[config.mk]
export PLATFORM = asap7
export DESIGN_NAME = wb_soc_master_flat
export DESIGN_NICKNAME = d
export VERILOG_FILES = /design/src/rtl/wb_soc_master_if.sv /design/src/rtl/wb_soc_master.sv /design/src/flat_wrapper.sv
export SDC_FILE = /design/constraint.sdc
export NUM_CORES = 1
export LEC_CHECK = 0
export BUFFER_PORTS_ARGS = -buffer_cell BUFx2_ASAP7_75t_R
export CAP_MARGIN = 5
export CORE_UTILIZATION = 45
export CORNER = TC
export CTS_CLUSTER_SIZE = 14
export DETAILED_ROUTE_END_ITERATION = 10
export PLACE_DENSITY = 0.9
export SYNTH_ARGS = -nofsm -noshare
export SYNTH_HDL_FRONTEND = slang
export SYNTH_SLANG_ARGS = --single-unit
[constraint.sdc]
# times in ps, capacitances in fF
create_clock -name p_clk -period 210 [get_ports p_clk]
set_input_delay 10.5 -clock p_clk [delete_from_list [all_inputs] [get_ports p_clk]]
set_output_delay 10.5 -clock p_clk [all_outputs]
set_load 1 [all_outputs]
[src/rtl/wb_soc_master_if.sv]
// Bundle of the command/response port and the Wishbone classic bus of wb_soc_master.
// The master modport is the initiator's view; slave is the environment (command source plus bus target).
interface wb_soc_master_if;
  logic        cmd_valid;
  logic        cmd_ready;
  logic        cmd_we;
  logic [31:0] cmd_addr;
  logic [31:0] cmd_data;
  logic [3:0]  cmd_sel;
  logic        rsp_valid;
  logic [31:0] rsp_data;
  logic [1:0]  rsp_status;
  logic [31:0] p_wb_ADR_O;
  logic [31:0] p_wb_DAT_O;
  logic [31:0] p_wb_DAT_I;
  logic [3:0]  p_wb_SEL_O;
  logic        p_wb_WE_O;
  logic        p_wb_CYC_O;
  logic        p_wb_STB_O;
  logic        p_wb_LOCK_O;
  logic        p_wb_ACK_I;
  logic        p_wb_ERR_I;
  logic        p_wb_RTY_I;

  modport master (
    input  cmd_valid, cmd_we, cmd_addr, cmd_data, cmd_sel,
    output cmd_ready, rsp_valid, rsp_data, rsp_status,
    output p_wb_ADR_O, p_wb_DAT_O, p_wb_SEL_O, p_wb_WE_O, p_wb_CYC_O, p_wb_STB_O, p_wb_LOCK_O,
    input  p_wb_DAT_I, p_wb_ACK_I, p_wb_ERR_I, p_wb_RTY_I
  );

  modport slave (
    output cmd_valid, cmd_we, cmd_addr, cmd_data, cmd_sel,
    input  cmd_ready, rsp_valid, rsp_data, rsp_status,
    input  p_wb_ADR_O, p_wb_DAT_O, p_wb_SEL_O, p_wb_WE_O, p_wb_CYC_O, p_wb_STB_O, p_wb_LOCK_O,
    output p_wb_DAT_I, p_wb_ACK_I, p_wb_ERR_I, p_wb_RTY_I
  );
endinterface

[src/rtl/wb_soc_master.sv]
// Single-outstanding Wishbone classic-cycle initiator: one command in, one bus cycle out,
// one response pulse back, with bounded RTY retries, ERR reporting and a per-attempt timeout.
module wb_soc_master #(
  parameter int TIMEOUT_CYCLES = 16,
  parameter int MAX_RETRY      = 3
) (
  input  logic                 p_clk,
  input  logic                 p_resetn,
  wb_soc_master_if.master      bus
);

  localparam int TW = (TIMEOUT_CYCLES > 1) ? $clog2(TIMEOUT_CYCLES + 1) : 1;
  localparam int RW = (MAX_RETRY > 0) ? $clog2(MAX_RETRY + 1) : 1;

  localparam logic [1:0] ST_IDLE = 2'd0;
  localparam logic [1:0] ST_BUS  = 2'd1;
  localparam logic [1:0] ST_GAP  = 2'd2;
  localparam logic [1:0] ST_RESP = 2'd3;

  localparam logic [1:0] STS_OK    = 2'b00;
  localparam logic [1:0] STS_ERR   = 2'b01;
  localparam logic [1:0] STS_TMO   = 2'b10;
  localparam logic [1:0] STS_RETRY = 2'b11;

  logic [1:0]    state_q, state_d;
  logic [31:0]   adr_q, adr_d;
  logic [31:0]   dat_q, dat_d;
  logic [3:0]    sel_q, sel_d;
  logic          we_q, we_d;
  logic          cyc_q, cyc_d;
  logic          rsp_valid_q, rsp_valid_d;
  logic [31:0]   rsp_data_q, rsp_data_d;
  logic [1:0]    rsp_status_q, rsp_status_d;
  logic [RW-1:0] retry_q, retry_d;
  logic [TW-1:0] tmo_q, tmo_d;
  logic          accept_s;

  assign bus.cmd_ready = (state_q == ST_IDLE) && p_resetn;
  assign accept_s      = bus.cmd_valid && bus.cmd_ready;

  // Next-state logic; response fields only change on entry to RESP so they hold afterwards.
  always_comb begin
    state_d      = state_q;
    adr_d        = adr_q;
    dat_d        = dat_q;
    sel_d        = sel_q;
    we_d         = we_q;
    cyc_d        = cyc_q;
    rsp_valid_d  = 1'b0;
    rsp_data_d   = rsp_data_q;
    rsp_status_d = rsp_status_q;
    retry_d      = retry_q;
    tmo_d        = tmo_q;
    case (state_q)
      ST_IDLE: begin
        if (accept_s) begin
          adr_d   = bus.cmd_addr;
          dat_d   = bus.cmd_data;
          sel_d   = bus.cmd_sel;
          we_d    = bus.cmd_we;
          retry_d = {RW{1'b0}};
          tmo_d   = {TW{1'b0}};
          cyc_d   = 1'b1;
          state_d = ST_BUS;
        end else begin
          cyc_d   = 1'b0;
        end
      end
      ST_BUS: begin
        if (bus.p_wb_ERR_I) begin
          cyc_d        = 1'b0;
          rsp_valid_d  = 1'b1;
          rsp_status_d = STS_ERR;
          rsp_data_d   = 32'h0000_0000;
          state_d      = ST_RESP;
        end else if (bus.p_wb_RTY_I) begin
          cyc_d = 1'b0;
          if (retry_q < RW'(MAX_RETRY)) begin
            retry_d = retry_q + RW'(1);
            state_d = ST_GAP;
          end else begin
            rsp_valid_d  = 1'b1;
            rsp_status_d = STS_RETRY;
            rsp_data_d   = 32'h0000_0000;
            state_d      = ST_RESP;
          end
        end else if (bus.p_wb_ACK_I) begin
          cyc_d        = 1'b0;
          rsp_valid_d  = 1'b1;
          rsp_status_d = STS_OK;
          rsp_data_d   = we_q ? 32'h0000_0000 : bus.p_wb_DAT_I;
          state_d      = ST_RESP;
        end else if (tmo_q == TW'(TIMEOUT_CYCLES - 1)) begin
          // The attempt's last allowed cycle just passed without any termination.
          tmo_d        = tmo_q + TW'(1);
          cyc_d        = 1'b0;
          rsp_valid_d  = 1'b1;
          rsp_status_d = STS_TMO;
          rsp_data_d   = 32'h0000_0000;
          state_d      = ST_RESP;
        end else begin
          tmo_d = tmo_q + TW'(1);
        end
      end
      ST_GAP: begin
        tmo_d   = {TW{1'b0}};
        cyc_d   = 1'b1;
        state_d = ST_BUS;
      end
      ST_RESP: begin
        state_d = ST_IDLE;
      end
      default: begin
        cyc_d   = 1'b0;
        state_d = ST_IDLE;
      end
    endcase
  end

  // State and output registers with synchronous active-low reset.
  always_ff @(posedge p_clk) begin
    if (!p_resetn) begin
      state_q      <= ST_IDLE;
      adr_q        <= 32'h0000_0000;
      dat_q        <= 32'h0000_0000;
      sel_q        <= 4'h0;
      we_q         <= 1'b0;
      cyc_q        <= 1'b0;
      rsp_valid_q  <= 1'b0;
      rsp_data_q   <= 32'h0000_0000;
      rsp_status_q <= 2'b00;
      retry_q      <= {RW{1'b0}};
      tmo_q        <= {TW{1'b0}};
    end else begin
      state_q      <= state_d;
      adr_q        <= adr_d;
      dat_q        <= dat_d;
      sel_q        <= sel_d;
      we_q         <= we_d;
      cyc_q        <= cyc_d;
      rsp_valid_q  <= rsp_valid_d;
      rsp_data_q   <= rsp_data_d;
      rsp_status_q <= rsp_status_d;
      retry_q      <= retry_d;
      tmo_q        <= tmo_d;
    end
  end

  assign bus.p_wb_ADR_O  = adr_q;
  assign bus.p_wb_DAT_O  = dat_q;
  assign bus.p_wb_SEL_O  = sel_q;
  assign bus.p_wb_WE_O   = we_q;
  assign bus.p_wb_CYC_O  = cyc_q;
  assign bus.p_wb_STB_O  = cyc_q;
  assign bus.p_wb_LOCK_O = 1'b0;
  assign bus.rsp_valid   = rsp_valid_q;
  assign bus.rsp_data    = rsp_data_q;
  assign bus.rsp_status  = rsp_status_q;

endmodule

[src/flat_wrapper.sv]
// flat-port wrapper written by rule: the top's interface ports become plain ports
module wb_soc_master_flat 
#(
  parameter int TIMEOUT_CYCLES = 16,
  parameter int MAX_RETRY      = 3
)
  (p_clk, p_resetn, bus_cmd_valid, bus_cmd_we, bus_cmd_addr, bus_cmd_data, bus_cmd_sel, bus_cmd_ready, bus_rsp_valid, bus_rsp_data, bus_rsp_status, bus_p_wb_ADR_O, bus_p_wb_DAT_O, bus_p_wb_SEL_O, bus_p_wb_WE_O, bus_p_wb_CYC_O, bus_p_wb_STB_O, bus_p_wb_LOCK_O, bus_p_wb_DAT_I, bus_p_wb_ACK_I, bus_p_wb_ERR_I, bus_p_wb_RTY_I);
  wb_soc_master_if bus_i ();
  input  logic p_clk;
  input  logic p_resetn;
  input wire logic [$bits(bus_i.cmd_valid)-1:0] bus_cmd_valid;
  input wire logic [$bits(bus_i.cmd_we)-1:0] bus_cmd_we;
  input wire logic [$bits(bus_i.cmd_addr)-1:0] bus_cmd_addr;
  input wire logic [$bits(bus_i.cmd_data)-1:0] bus_cmd_data;
  input wire logic [$bits(bus_i.cmd_sel)-1:0] bus_cmd_sel;
  output wire logic [$bits(bus_i.cmd_ready)-1:0] bus_cmd_ready;
  output wire logic [$bits(bus_i.rsp_valid)-1:0] bus_rsp_valid;
  output wire logic [$bits(bus_i.rsp_data)-1:0] bus_rsp_data;
  output wire logic [$bits(bus_i.rsp_status)-1:0] bus_rsp_status;
  output wire logic [$bits(bus_i.p_wb_ADR_O)-1:0] bus_p_wb_ADR_O;
  output wire logic [$bits(bus_i.p_wb_DAT_O)-1:0] bus_p_wb_DAT_O;
  output wire logic [$bits(bus_i.p_wb_SEL_O)-1:0] bus_p_wb_SEL_O;
  output wire logic [$bits(bus_i.p_wb_WE_O)-1:0] bus_p_wb_WE_O;
  output wire logic [$bits(bus_i.p_wb_CYC_O)-1:0] bus_p_wb_CYC_O;
  output wire logic [$bits(bus_i.p_wb_STB_O)-1:0] bus_p_wb_STB_O;
  output wire logic [$bits(bus_i.p_wb_LOCK_O)-1:0] bus_p_wb_LOCK_O;
  input wire logic [$bits(bus_i.p_wb_DAT_I)-1:0] bus_p_wb_DAT_I;
  input wire logic [$bits(bus_i.p_wb_ACK_I)-1:0] bus_p_wb_ACK_I;
  input wire logic [$bits(bus_i.p_wb_ERR_I)-1:0] bus_p_wb_ERR_I;
  input wire logic [$bits(bus_i.p_wb_RTY_I)-1:0] bus_p_wb_RTY_I;
  assign bus_i.cmd_valid = bus_cmd_valid;
  assign bus_i.cmd_we = bus_cmd_we;
  assign bus_i.cmd_addr = bus_cmd_addr;
  assign bus_i.cmd_data = bus_cmd_data;
  assign bus_i.cmd_sel = bus_cmd_sel;
  assign bus_cmd_ready = bus_i.cmd_ready;
  assign bus_rsp_valid = bus_i.rsp_valid;
  assign bus_rsp_data = bus_i.rsp_data;
  assign bus_rsp_status = bus_i.rsp_status;
  assign bus_p_wb_ADR_O = bus_i.p_wb_ADR_O;
  assign bus_p_wb_DAT_O = bus_i.p_wb_DAT_O;
  assign bus_p_wb_SEL_O = bus_i.p_wb_SEL_O;
  assign bus_p_wb_WE_O = bus_i.p_wb_WE_O;
  assign bus_p_wb_CYC_O = bus_i.p_wb_CYC_O;
  assign bus_p_wb_STB_O = bus_i.p_wb_STB_O;
  assign bus_p_wb_LOCK_O = bus_i.p_wb_LOCK_O;
  assign bus_i.p_wb_DAT_I = bus_p_wb_DAT_I;
  assign bus_i.p_wb_ACK_I = bus_p_wb_ACK_I;
  assign bus_i.p_wb_ERR_I = bus_p_wb_ERR_I;
  assign bus_i.p_wb_RTY_I = bus_p_wb_RTY_I;
  wb_soc_master #(.TIMEOUT_CYCLES(TIMEOUT_CYCLES), .MAX_RETRY(MAX_RETRY)) u_core (.p_clk(p_clk), .p_resetn(p_resetn), .bus(bus_i));
endmodule
==> results_dict.tcl, run 1 <==
set metrics [dict create \
    final_cell_mix "BUFx2 (554), DFFHQNx1 (114), INVx1 (113)" \
    skew_ps 4.56 \
    die_h_um 14.1 \
    dpl.cell_count 786 \
    setup_viol 105 \
    netlist-cell-type-count 28 \
    die_x_um 14.1 \
    critPathTopFamily "simple AND/OR/NAND/NOR gates" \
    cp-start-kind "flip-flop" \
    r2r_cells 6 \
    ir_worst_vdd_mv 8.37 \
    clockBufferDepth 2 \
    start_util 0.459 \
    synthesis.area_um2 65.6 \
    root_buffer "BUFx4" \
    first_iter_violations 216 \
    instances_no_fill 1196 \
    hold_viol 0 \
    grt_start_max_net_pins 64 \
    multi_input_area_um2 24.9 \
    port_buffers 213 \
    drive_above_1_share 0.675 \
    detail-route-antenna-nets 0 \
    finalSetupTns_ps -1203 \
    synth_nets 605 \
    rows 44 \
    dpl.hpwl_mm 1.22 \
    critPathMaxStageDelay_ps 56 \
    crit_type "flip-flop to flip-flop" \
    cts_htree_levels 4 \
    syn_to_final_growth_pct 84.8 \
    ys_ff_latch 114 \
    seqCellArea_um2 33.2 \
    crit_fanout 8 \
    critPathArrivalTime_ps 302 \
    io_pins 215 \
    routed_wl_mm 2.78 \
    clkLatencyLatePin_ps 83 \
    final_max_slew_viol_count 0 \
    vias_per_cell 6.71 \
    synth_warnings 1 \
    clock.fmax_ghz 4.28 \
    die-area_um2 198 \
    synth.avg_cell_area_um2 0.132 \
    clkTransAtPathRegs_ps 15 \
    cts_tree "done" \
    grt_pass1_vias 6495 \
    drv_cap 0 \
    cp_slowest_cell "DFFHQNx1" \
    final_nets 1202 \
    place_ws_ps -44.8 \
    critPathBufInv 3 \
    first_pass_iters 5 \
    postSynthCellCount 498 \
    hold_path.class "input pin to flip-flop" \
    outcome "finished, violations left" \
    rsz0062_at_grt "yes" \
    wl_per_cell_um 2.32 \
    grt_pass1_wl_mm 3.18 \
    fillers 472 \
    gp_congestion 0.617 \
    worstPathCellList "BUFx3 -> INVx2 -> AND2x4 -> AND4x2 -> BUFx6f -> AO32x2" \
    clock_sinks 114 \
    tightestPinTransition_ps 143 \
    grt.total_usage 0.128 \
    antenna_cells 0 \
    cp.depth 6 \
    core_area_um2 143 \
    cellLeakagePower_nw 122 \
    cp-end-kind "flip-flop" \
    drc_errors 0 \
    final_common_cell "BUFx2" \
    worst_slack_ps -23.5 \
    period_minus_slack_ps 234 \
    violations "setup timing" \
    relSlewSlack 0.553 \
    vias 8021 \
    grt_overflow 0 \
    hold_ws_ps 5.52 \
    ys_seq_area_frac 0.507 \
    worstHoldPathCells 5 \
    required_ps 279 \
    period_share 1.11 \
    numCtsBuffers 17 \
    final_util 0.848 \
    powerDensity_nw_per_um2 16600 \
]
logic make-up (layout without fill, tap and decap cells):
group,count (synthesis),after routing,synth area share
compound gates,194,194,0.315
buf+inv,157,764,0.127
flops,114,114,0.507
other cells,1,1,0.000667
simple gates,32,35,0.0502
cell type report:
cell class,count,area share
tie cells,1,0.000361
flip-flops and latches,114,0.274
repair buffers,618,0.406
well taps,88,0.0212
multi-input cells,229,0.206
clock buffers,22,0.0420
inverters,114,0.0412
clock inverters,10,0.00962
Yosys cell counts:
cell type / instances / area (um2)
AOI22x1: 2 / 0.292
DFFHQNx1: 114 / 33.2
OR3x1: 4 / 0.350
AND2x2: 4 / 0.350
AO32x1: 27 / 3.15
AND4x1: 2 / 0.204
OR4x1: 3 / 0.306
NOR2x1: 3 / 0.262
TIELOx1: 1 / 0.0437
OA211x2: 70 / 8.16
AO21x1: 72 / 6.30
AND5x1: 1 / 0.117
NOR3x1: 1 / 0.160
OR5x1: 1 / 0.117
INVx1: 113 / 4.94
AND4x2: 1 / 0.117
AND2x4: 1 / 0.146
AO32x2: 5 / 0.656
OA21x2: 7 / 0.714
BUFx2: 40 / 2.92
BUFx6f: 3 / 0.437
AND3x1: 8 / 0.700
OAI21x1: 4 / 0.467
AOI211x1: 2 / 0.350
NAND3x2: 1 / 0.292
NAND2x1: 2 / 0.175
INVx2: 1 / 0.0583
AOI21x1: 5 / 0.583
final timing paths:
path / slack (ps) / end / start
max: -24 / u_core.bus.rsp_data[30] / u_core.state_q[0]
min: 6 / u_core.tmo_q[4] / p_resetn
max reg2reg: -24 / u_core.bus.rsp_data[30] / u_core.state_q[0]
min reg2reg: 64 / u_core.bus.rsp_status[0] / u_core.bus.rsp_status[0]
through the flow:
step / power, mW / cell area [um2]
floorplan: 0.900 / 66.6
global placement: 0.978 / 83.5
detailed placement: 0.982 / 83.5
CTS: 1.89 / 105
global route: 2.04 / 121
finish: 2.01 / 121
where the power goes:
| part | switching (mW) | internal, mW | total (mW) |
|---|---|---|---|
| Clock | 0.322 | 0.541 | 0.863 |
| Combinational | 0.177 | 0.260 | 0.438 |
| Sequential | 0.0129 | 0.696 | 0.709 |
layer usage:
layer  wire length [um]  vias up  share of wire  GRT usage
M1                    -     2906              -          -
M2                  747     4082           0.27      0.227
M5                  191        2          0.069     0.0454
M6                    0        0              0          0
M7                    0        -              0          0
M4                  350      205           0.13     0.0639
M3                 1490      826           0.54      0.284
registers in the layout, indices dropped and copies added (netlist names):
register and flops:
u_core.bus.p_wb_ADR_O 32, u_core.bus.p_wb_DAT_O 32, u_core.bus.rsp_data 32, u_core.tmo_q 5, u_core.bus.p_wb_SEL_O 4, u_core.bus.rsp_status 2
u_core.retry_q 2, u_core.state_q 2, u_core.bus.p_wb_CYC_O 1, u_core.bus.p_wb_WE_O 1, u_core.bus.rsp_valid 1
worst min-delay path: stages:
cell and delay (ps):
BUFx2 15, BUFx2 17, BUFx2 26, OAI21x1 19
AOI21x1 13
timing repair:
item | CTS | global route
pin swaps | 44 | 19
setup buffers | 11 | 8
gates cloned | 10 | 9
setup endpoints to repair | 53 | 111
gates resized for setup | 30 | 43
hold buffers | 168 | 174
hold endpoints to repair | 112 | 112
Power figures use the tool's default switching activity.
==> run 2, diff against run 1 <==
CORE_UTILIZATION = 30   (was 45)
PLACE_DENSITY = 0.69   (was 0.9)
==> run 2 against run 1 <==
  * The run still ends with setup timing unresolved
  * Wire length is 15% lower
  * Critical path depth did not move
  * Die area increased by 42%
  * Utilization is 28 points lower
  * Sequential share of layout area barely moved
  * Worst setup slack gained 5.1 ps
  * Via count is 7.5% lower
  * Flip-flop and latch count unchanged
  * First-iteration DRC count down 40%
  * Final cell count increased by 1.3%
  * Critical endpoint is now u_core.bus.rsp_data[2]
==> results_dict.tcl, run 2 (synthesis results as in run 1) <==
set metrics [dict create \
    outcome "finished, violations left" \
    violations "setup timing" \
    place_ws_ps -18.9 \
    wl_per_cell_um 1.95 \
    vias 7417 \
    powerDensity_nw_per_um2 16700 \
    io_pins 215 \
    crit_type "flip-flop to flip-flop" \
    period_minus_slack_ps 228 \
    grt_pass1_wl_mm 3.08 \
    die_h_um 16.8 \
    port_buffers 213 \
    setup_viol 106 \
    drv_cap 0 \
    required_ps 278 \
    cp-start-kind "flip-flop" \
    drc_errors 0 \
    grt.total_usage 0.0854 \
    ir_worst_vdd_mv 5.01 \
    tightestPinTransition_ps 102 \
    grt_overflow 0 \
    final_nets 1198 \
    hold_ws_ps 7.37 \
    relSlewSlack 0.682 \
    hold_viol 0 \
    clkTransAtPathRegs_ps 16 \
    final_max_slew_viol_count 0 \
    start_util 0.305 \
    gp_congestion 0.548 \
    instances_no_fill 1212 \
    dpl.cell_count 806 \
    cp_slowest_cell "DFFHQNx1" \
    final_cell_mix "BUFx2 (555), DFFHQNx1 (114), INVx1 (113)" \
    cellLeakagePower_nw 122 \
    numCtsBuffers 17 \
    clockBufferDepth 2 \
    grt_start_max_net_pins 56 \
    grt_pass1_vias 6213 \
    cts_tree "done" \
    clock_sinks 114 \
    vias_per_cell 6.12 \
    first_iter_violations 130 \
    crit_fanout 8 \
    rsz0062_at_grt "yes" \
    skew_ps 5.99 \
    hold_path.class "input pin to flip-flop" \
    drive_above_1_share 0.675 \
    critPathArrivalTime_ps 297 \
    rows 54 \
    detail-route-antenna-nets 0 \
    clock.fmax_ghz 4.38 \
    critPathMaxStageDelay_ps 56 \
    antenna_cells 0 \
    root_buffer "BUFx4" \
    period_share 1.09 \
    cts_htree_levels 4 \
    worst_slack_ps -18.4 \
    clkLatencyLatePin_ps 84 \
    fillers 905 \
    first_pass_iters 4 \
    die_x_um 16.8 \
    dpl.hpwl_mm 1.20 \
    die-area_um2 282 \
    syn_to_final_growth_pct 84.7 \
    final_util 0.564 \
    core_area_um2 215 \
    cp-end-kind "flip-flop" \
    final_common_cell "BUFx2" \
    worstPathCellList "BUFx3 -> INVx2 -> AND2x4 -> AND4x2 -> BUFx4f -> AO32x1" \
    routed_wl_mm 2.36 \
]
run 2: cell types whose count changed in the layout (fill, tap and decap cells not counted), moves of 2 or more:
| cell | before | now |
|---|---|---|
| BUFx12f | 10 | 12 |
| BUFx6f | 25 | 20 |
| NAND3x2 | 3 | 1 |
| BUFx4f | 1 | 4 |
| BUFx10 | 18 | 20 |
| INVx5 | 5 | 2 |
run 2: routing by layer:
| layer | GRT usage | wire (um) |
|---|---|---|
| M2 | 0.182 | 803 |
| M3 | 0.159 | 1150 |
| M4 | 0.0448 | 284 |
| M5 | 0.0351 | 125 |
| M6 | 0 | 0 |
| M7 | 0 | 0 |
run 2: path summary, 6_finish.rpt:
| path | start | end | slack, ps | cells after the start |
|---|---|---|---|---|
| worst max-delay path | u_core.state_q[0] | u_core.bus.rsp_data[2] | -18 | 6 |
| worst min-delay path | bus_p_wb_ERR_I | u_core.retry_q[1] | 7 | 5 |
| worst max register to register | u_core.state_q[0] | u_core.bus.rsp_data[2] | -18 | 6 |
| worst min register to register | u_core.bus.rsp_status[0] | u_core.bus.rsp_status[0] | 62 | 1 |
run 2: area by class of cell:
type,count,area [um2],area share
repair buffers,617,49.2,0.406
clock buffers,26,5.73,0.0473
tie cells,1,0.0437,0.000361
well taps,108,3.15,0.0260
inverters,114,5.00,0.0413
clock inverters,6,0.539,0.00445
multi-input cells,226,24.2,0.200
flip-flops and latches,114,33.2,0.274
run 2: metrics by stage:
| step | TNS (ps) | instance area [um2] | power (mW) |
|---|---|---|---|
| global route | -1696 | 121 | 2.06 |
| detailed placement | -1132 | 84.1 | 0.984 |
| global placement | -1043 | 84.1 | 0.983 |
| floorplan | -1505 | 66.6 | 0.900 |
| finish | -1112 | 121 | 2.02 |
| CTS | -1008 | 108 | 1.96 |
run 2: power by group:
part | leakage, nW | switching (mW) | internal (mW)
logic | 87.5 | 0.165 | 0.260
registers | 25.3 | 0.0107 | 0.696
clock network | 9.32 | 0.303 | 0.586
run 2: what timing repair did:
item	4_1_cts	5_1_grt
setup endpoints to repair	103	109
setup buffers	14	3
cloned	15	0
endpoints found under the hold margin	111	111
resized for setup	58	5
hold buffers	174	169
pin swaps	38	20
run 2: critical path: cells and delay by family, from the launching register on:
family                 cells  cell delay, ps
AOI/OAI and AO/OA          1              26
buffers and inverters      3              64
DFF                        1              56
and+or+nand+nor            2              66
==> run 3, diff against run 2 <==
==> constraint.sdc (replaced) <==
# times in ps, capacitances in fF
create_clock -name p_clk -period 210 [get_ports p_clk]
set_input_delay 31.5 -clock p_clk [delete_from_list [all_inputs] [get_ports p_clk]]
set_output_delay 31.5 -clock p_clk [all_outputs]
set_load 1 [all_outputs]
==> run 3 against run 2 <==
  * The flow still finishes with violations (setup timing)
  * Design area down 8.4%
  * Final cell count is 11% lower
  * Critical path depth stayed put
  * Critical path type unchanged
  * Maximum frequency fell by 4.1%
  * Sequential share of layout area grew 2.5 points
  * Critical endpoint is now u_core.bus.p_wb_ADR_O[24]
  * Utilization decreased by 4.7 points
  * Global-route usage shrank 0.11 points
  * Via count decreased by 9.5%
  * Worst setup slack worse by 9.8 ps
==> results_dict.tcl, run 3 (synthesis results as in run 1) <==
set metrics [dict create \
    outcome "finished, violations left" \
    violations "setup timing" \
    cp-start-kind "flip-flop" \
    relSlewSlack 0.707 \
    min_from "bus_p_wb_DAT_I[9]" \
    cellLeakagePower_nw 112 \
    setup_viol 108 \
    r2r-end "u_core.bus.p_wb_ADR_O[24]" \
    power_frac_seq 0.368 \
    io_pins 215 \
    swShare 0.232 \
    root_buffer "BUFx4" \
    powerDensity_nw_per_um2 17300 \
    drv_cap 0 \
    dpl_cell_area_um2 84.3 \
    rrSetupSlack_ps -28 \
    cp_slowest_cell "DFFHQNx1" \
    drive_above_1_share 0.631 \
    crit_fanout 29 \
    worst_slack_ps -28.3 \
    gp_congestion 0.545 \
    critPathBufInv 3 \
    dpl.hpwl_mm 1.23 \
    worstHoldPathCells 4 \
    wl_per_cell_um 1.93 \
    critPathArrivalTime_ps 306 \
    cts_htree_levels 4 \
    p_clk_frac 0.439 \
    critPathTopFamily "buffers and inverters" \
    grt_pass1_wl_mm 3.07 \
    p_int_mw 1.47 \
    period_minus_slack_ps 238 \
    ir_worst_vdd_mv 5.54 \
    final_common_cell "BUFx2" \
    holdPathEnd "u_core.bus.rsp_data[9]" \
    tightestPinTransition_ps 93.8 \
    final_max_slew_viol_count 0 \
    r2r_cells 6 \
    worstPathCellList "AND3x4 -> BUFx4f -> BUFx12f -> NAND2x2 -> BUFx6f -> OA211x2" \
    first_pass_iters 4 \
    final_nets 1070 \
    p_sw_uw 445 \
    skew_ps 4.67 \
    clkTransAtPathRegs_ps 14 \
    stdcell_area_um2 111 \
    port_buffers 213 \
    cp.depth 6 \
    instances_no_fill 1084 \
    grt_start_max_net_pins 56 \
    core_area_um2 215 \
    die-area_um2 282 \
    die_x_um 16.8 \
    combPwrFrac 0.193 \
    hold_viol 0 \
    crit_type "flip-flop to flip-flop" \
    rows 54 \
    clkLatencyLatePin_ps 82 \
    syn_to_final_growth_pct 69.2 \
    grt_pass1_vias 6274 \
    vias_per_cell 6.19 \
    detail-route-antenna-nets 0 \
    hold_path.class "input pin to flip-flop" \
    die_h_um 16.8 \
    first_iter_violations 139 \
    required_ps 278 \
    reg2reg_from "u_core.state_q[0]" \
    grt.total_usage 0.0843 \
    cts_tree "done" \
    period_share 1.13 \
    clock.fmax_ghz 4.20 \
    grt_overflow 0 \
    final_cell_mix "BUFx2 (430), DFFHQNx1 (114), INVx1 (113)" \
    cp-end-kind "flip-flop" \
    vias 6709 \
    critPathMaxStageDelay_ps 55 \
    clockBufferDepth 2 \
    drc_errors 0 \
    start_util 0.305 \
    rsz0062_at_grt "yes" \
    routed_wl_mm 2.09 \
    numCtsBuffers 17 \
    antenna_cells 0 \
    dpl.cell_count 807 \
    clock_sinks 114 \
]
[run 3: cell types whose count changed in the layout (fill, tap and decap cells not counted), moves of 2 or more]
cell     delta
BUFx12f     -3
BUFx2     -125
BUFx4f      +3
BUFx6f      -2
[run 3: per-stage QoR]
| step | util | setup TNS [ps] | power, mW | hold slack [ps] | worst slack [ps] |
|---|---|---|---|---|---|
| after floorplan | - | -1505 | 0.900 | 38.1 | -30.8 |
| after global placement | 0.392 | -1090 | 0.985 | 54.6 | -17.2 |
| after detailed placement | 0.392 | -1222 | 0.986 | 55.1 | -17.6 |
| after CTS | 0.494 | -2127 | 1.89 | -19.9 | -28.1 |
| after global routing | 0.516 | -3067 | 1.97 | 0.0964 | -36.4 |
| final | 0.516 | -2339 | 1.92 | 3.59 | -28.3 |
[run 3: worst min-delay path, delay by kind of cell]
| family | cells | cell delay (ps) |
|---|---|---|
| buf+inv | 3 | 48 |
| compound gates | 1 | 18 |
[run 3: repair_timing]
item,4_1_cts,5_1_grt
pin swaps,27,17
gates resized for setup,41,21
endpoints found under the hold margin,101,34
setup buffers,12,2
endpoints found under the setup margin,104,114
hold buffers,172,49
cloned,9,3
[run 3: worst max path at each step]
stage                            startpoint                        end  slack, ps
final                     u_core.state_q[0]  u_core.bus.p_wb_ADR_O[24]        -28
after global routing      u_core.state_q[1]              bus_cmd_ready        -36
after CTS                 u_core.state_q[0]              bus_cmd_ready        -28
after detailed placement    u_core.tmo_q[1]   u_core.bus.rsp_status[1]        -18
after global placement      u_core.tmo_q[2]   u_core.bus.rsp_status[1]        -17
after floorplan             u_core.tmo_q[0]    u_core.bus.rsp_data[25]        -31
[run 3: power groups by stage]
stage	combinational, mW	clock [mW]	sequential [mW]
6_report	0.371	0.842	0.707
2_1_floorplan	0.174	0	0.726
4_1_cts	0.340	0.848	0.707
5_1_grt	0.387	0.872	0.708
3_3_place_gp	0.259	0	0.726
3_5_place_dp	0.260	0	0.726
[run 3: final cells by class]
class                      count  area, um2
inverter                     114       5.02
clock inverter                 3      0.248
tap                          108       3.15
sequential                   114       33.2
timing repair buffer         489       39.4
fill                         938        104
tie                            1     0.0437
multi-input combinational    226       24.2
clock buffer                  29       5.67
[run 3: metal layers]
| layer | GRT usage | wire, um | up-vias |
|---|---|---|---|
| M6 | 0 | 3 | 0 |
| M1 | - | - | 2639 |
| M3 | 0.161 | 983 | 504 |
| M7 | 0 | 0 | - |
| M2 | 0.176 | 722 | 3432 |
| M4 | 0.0495 | 280 | 132 |
| M5 | 0.0290 | 104 | 2 |
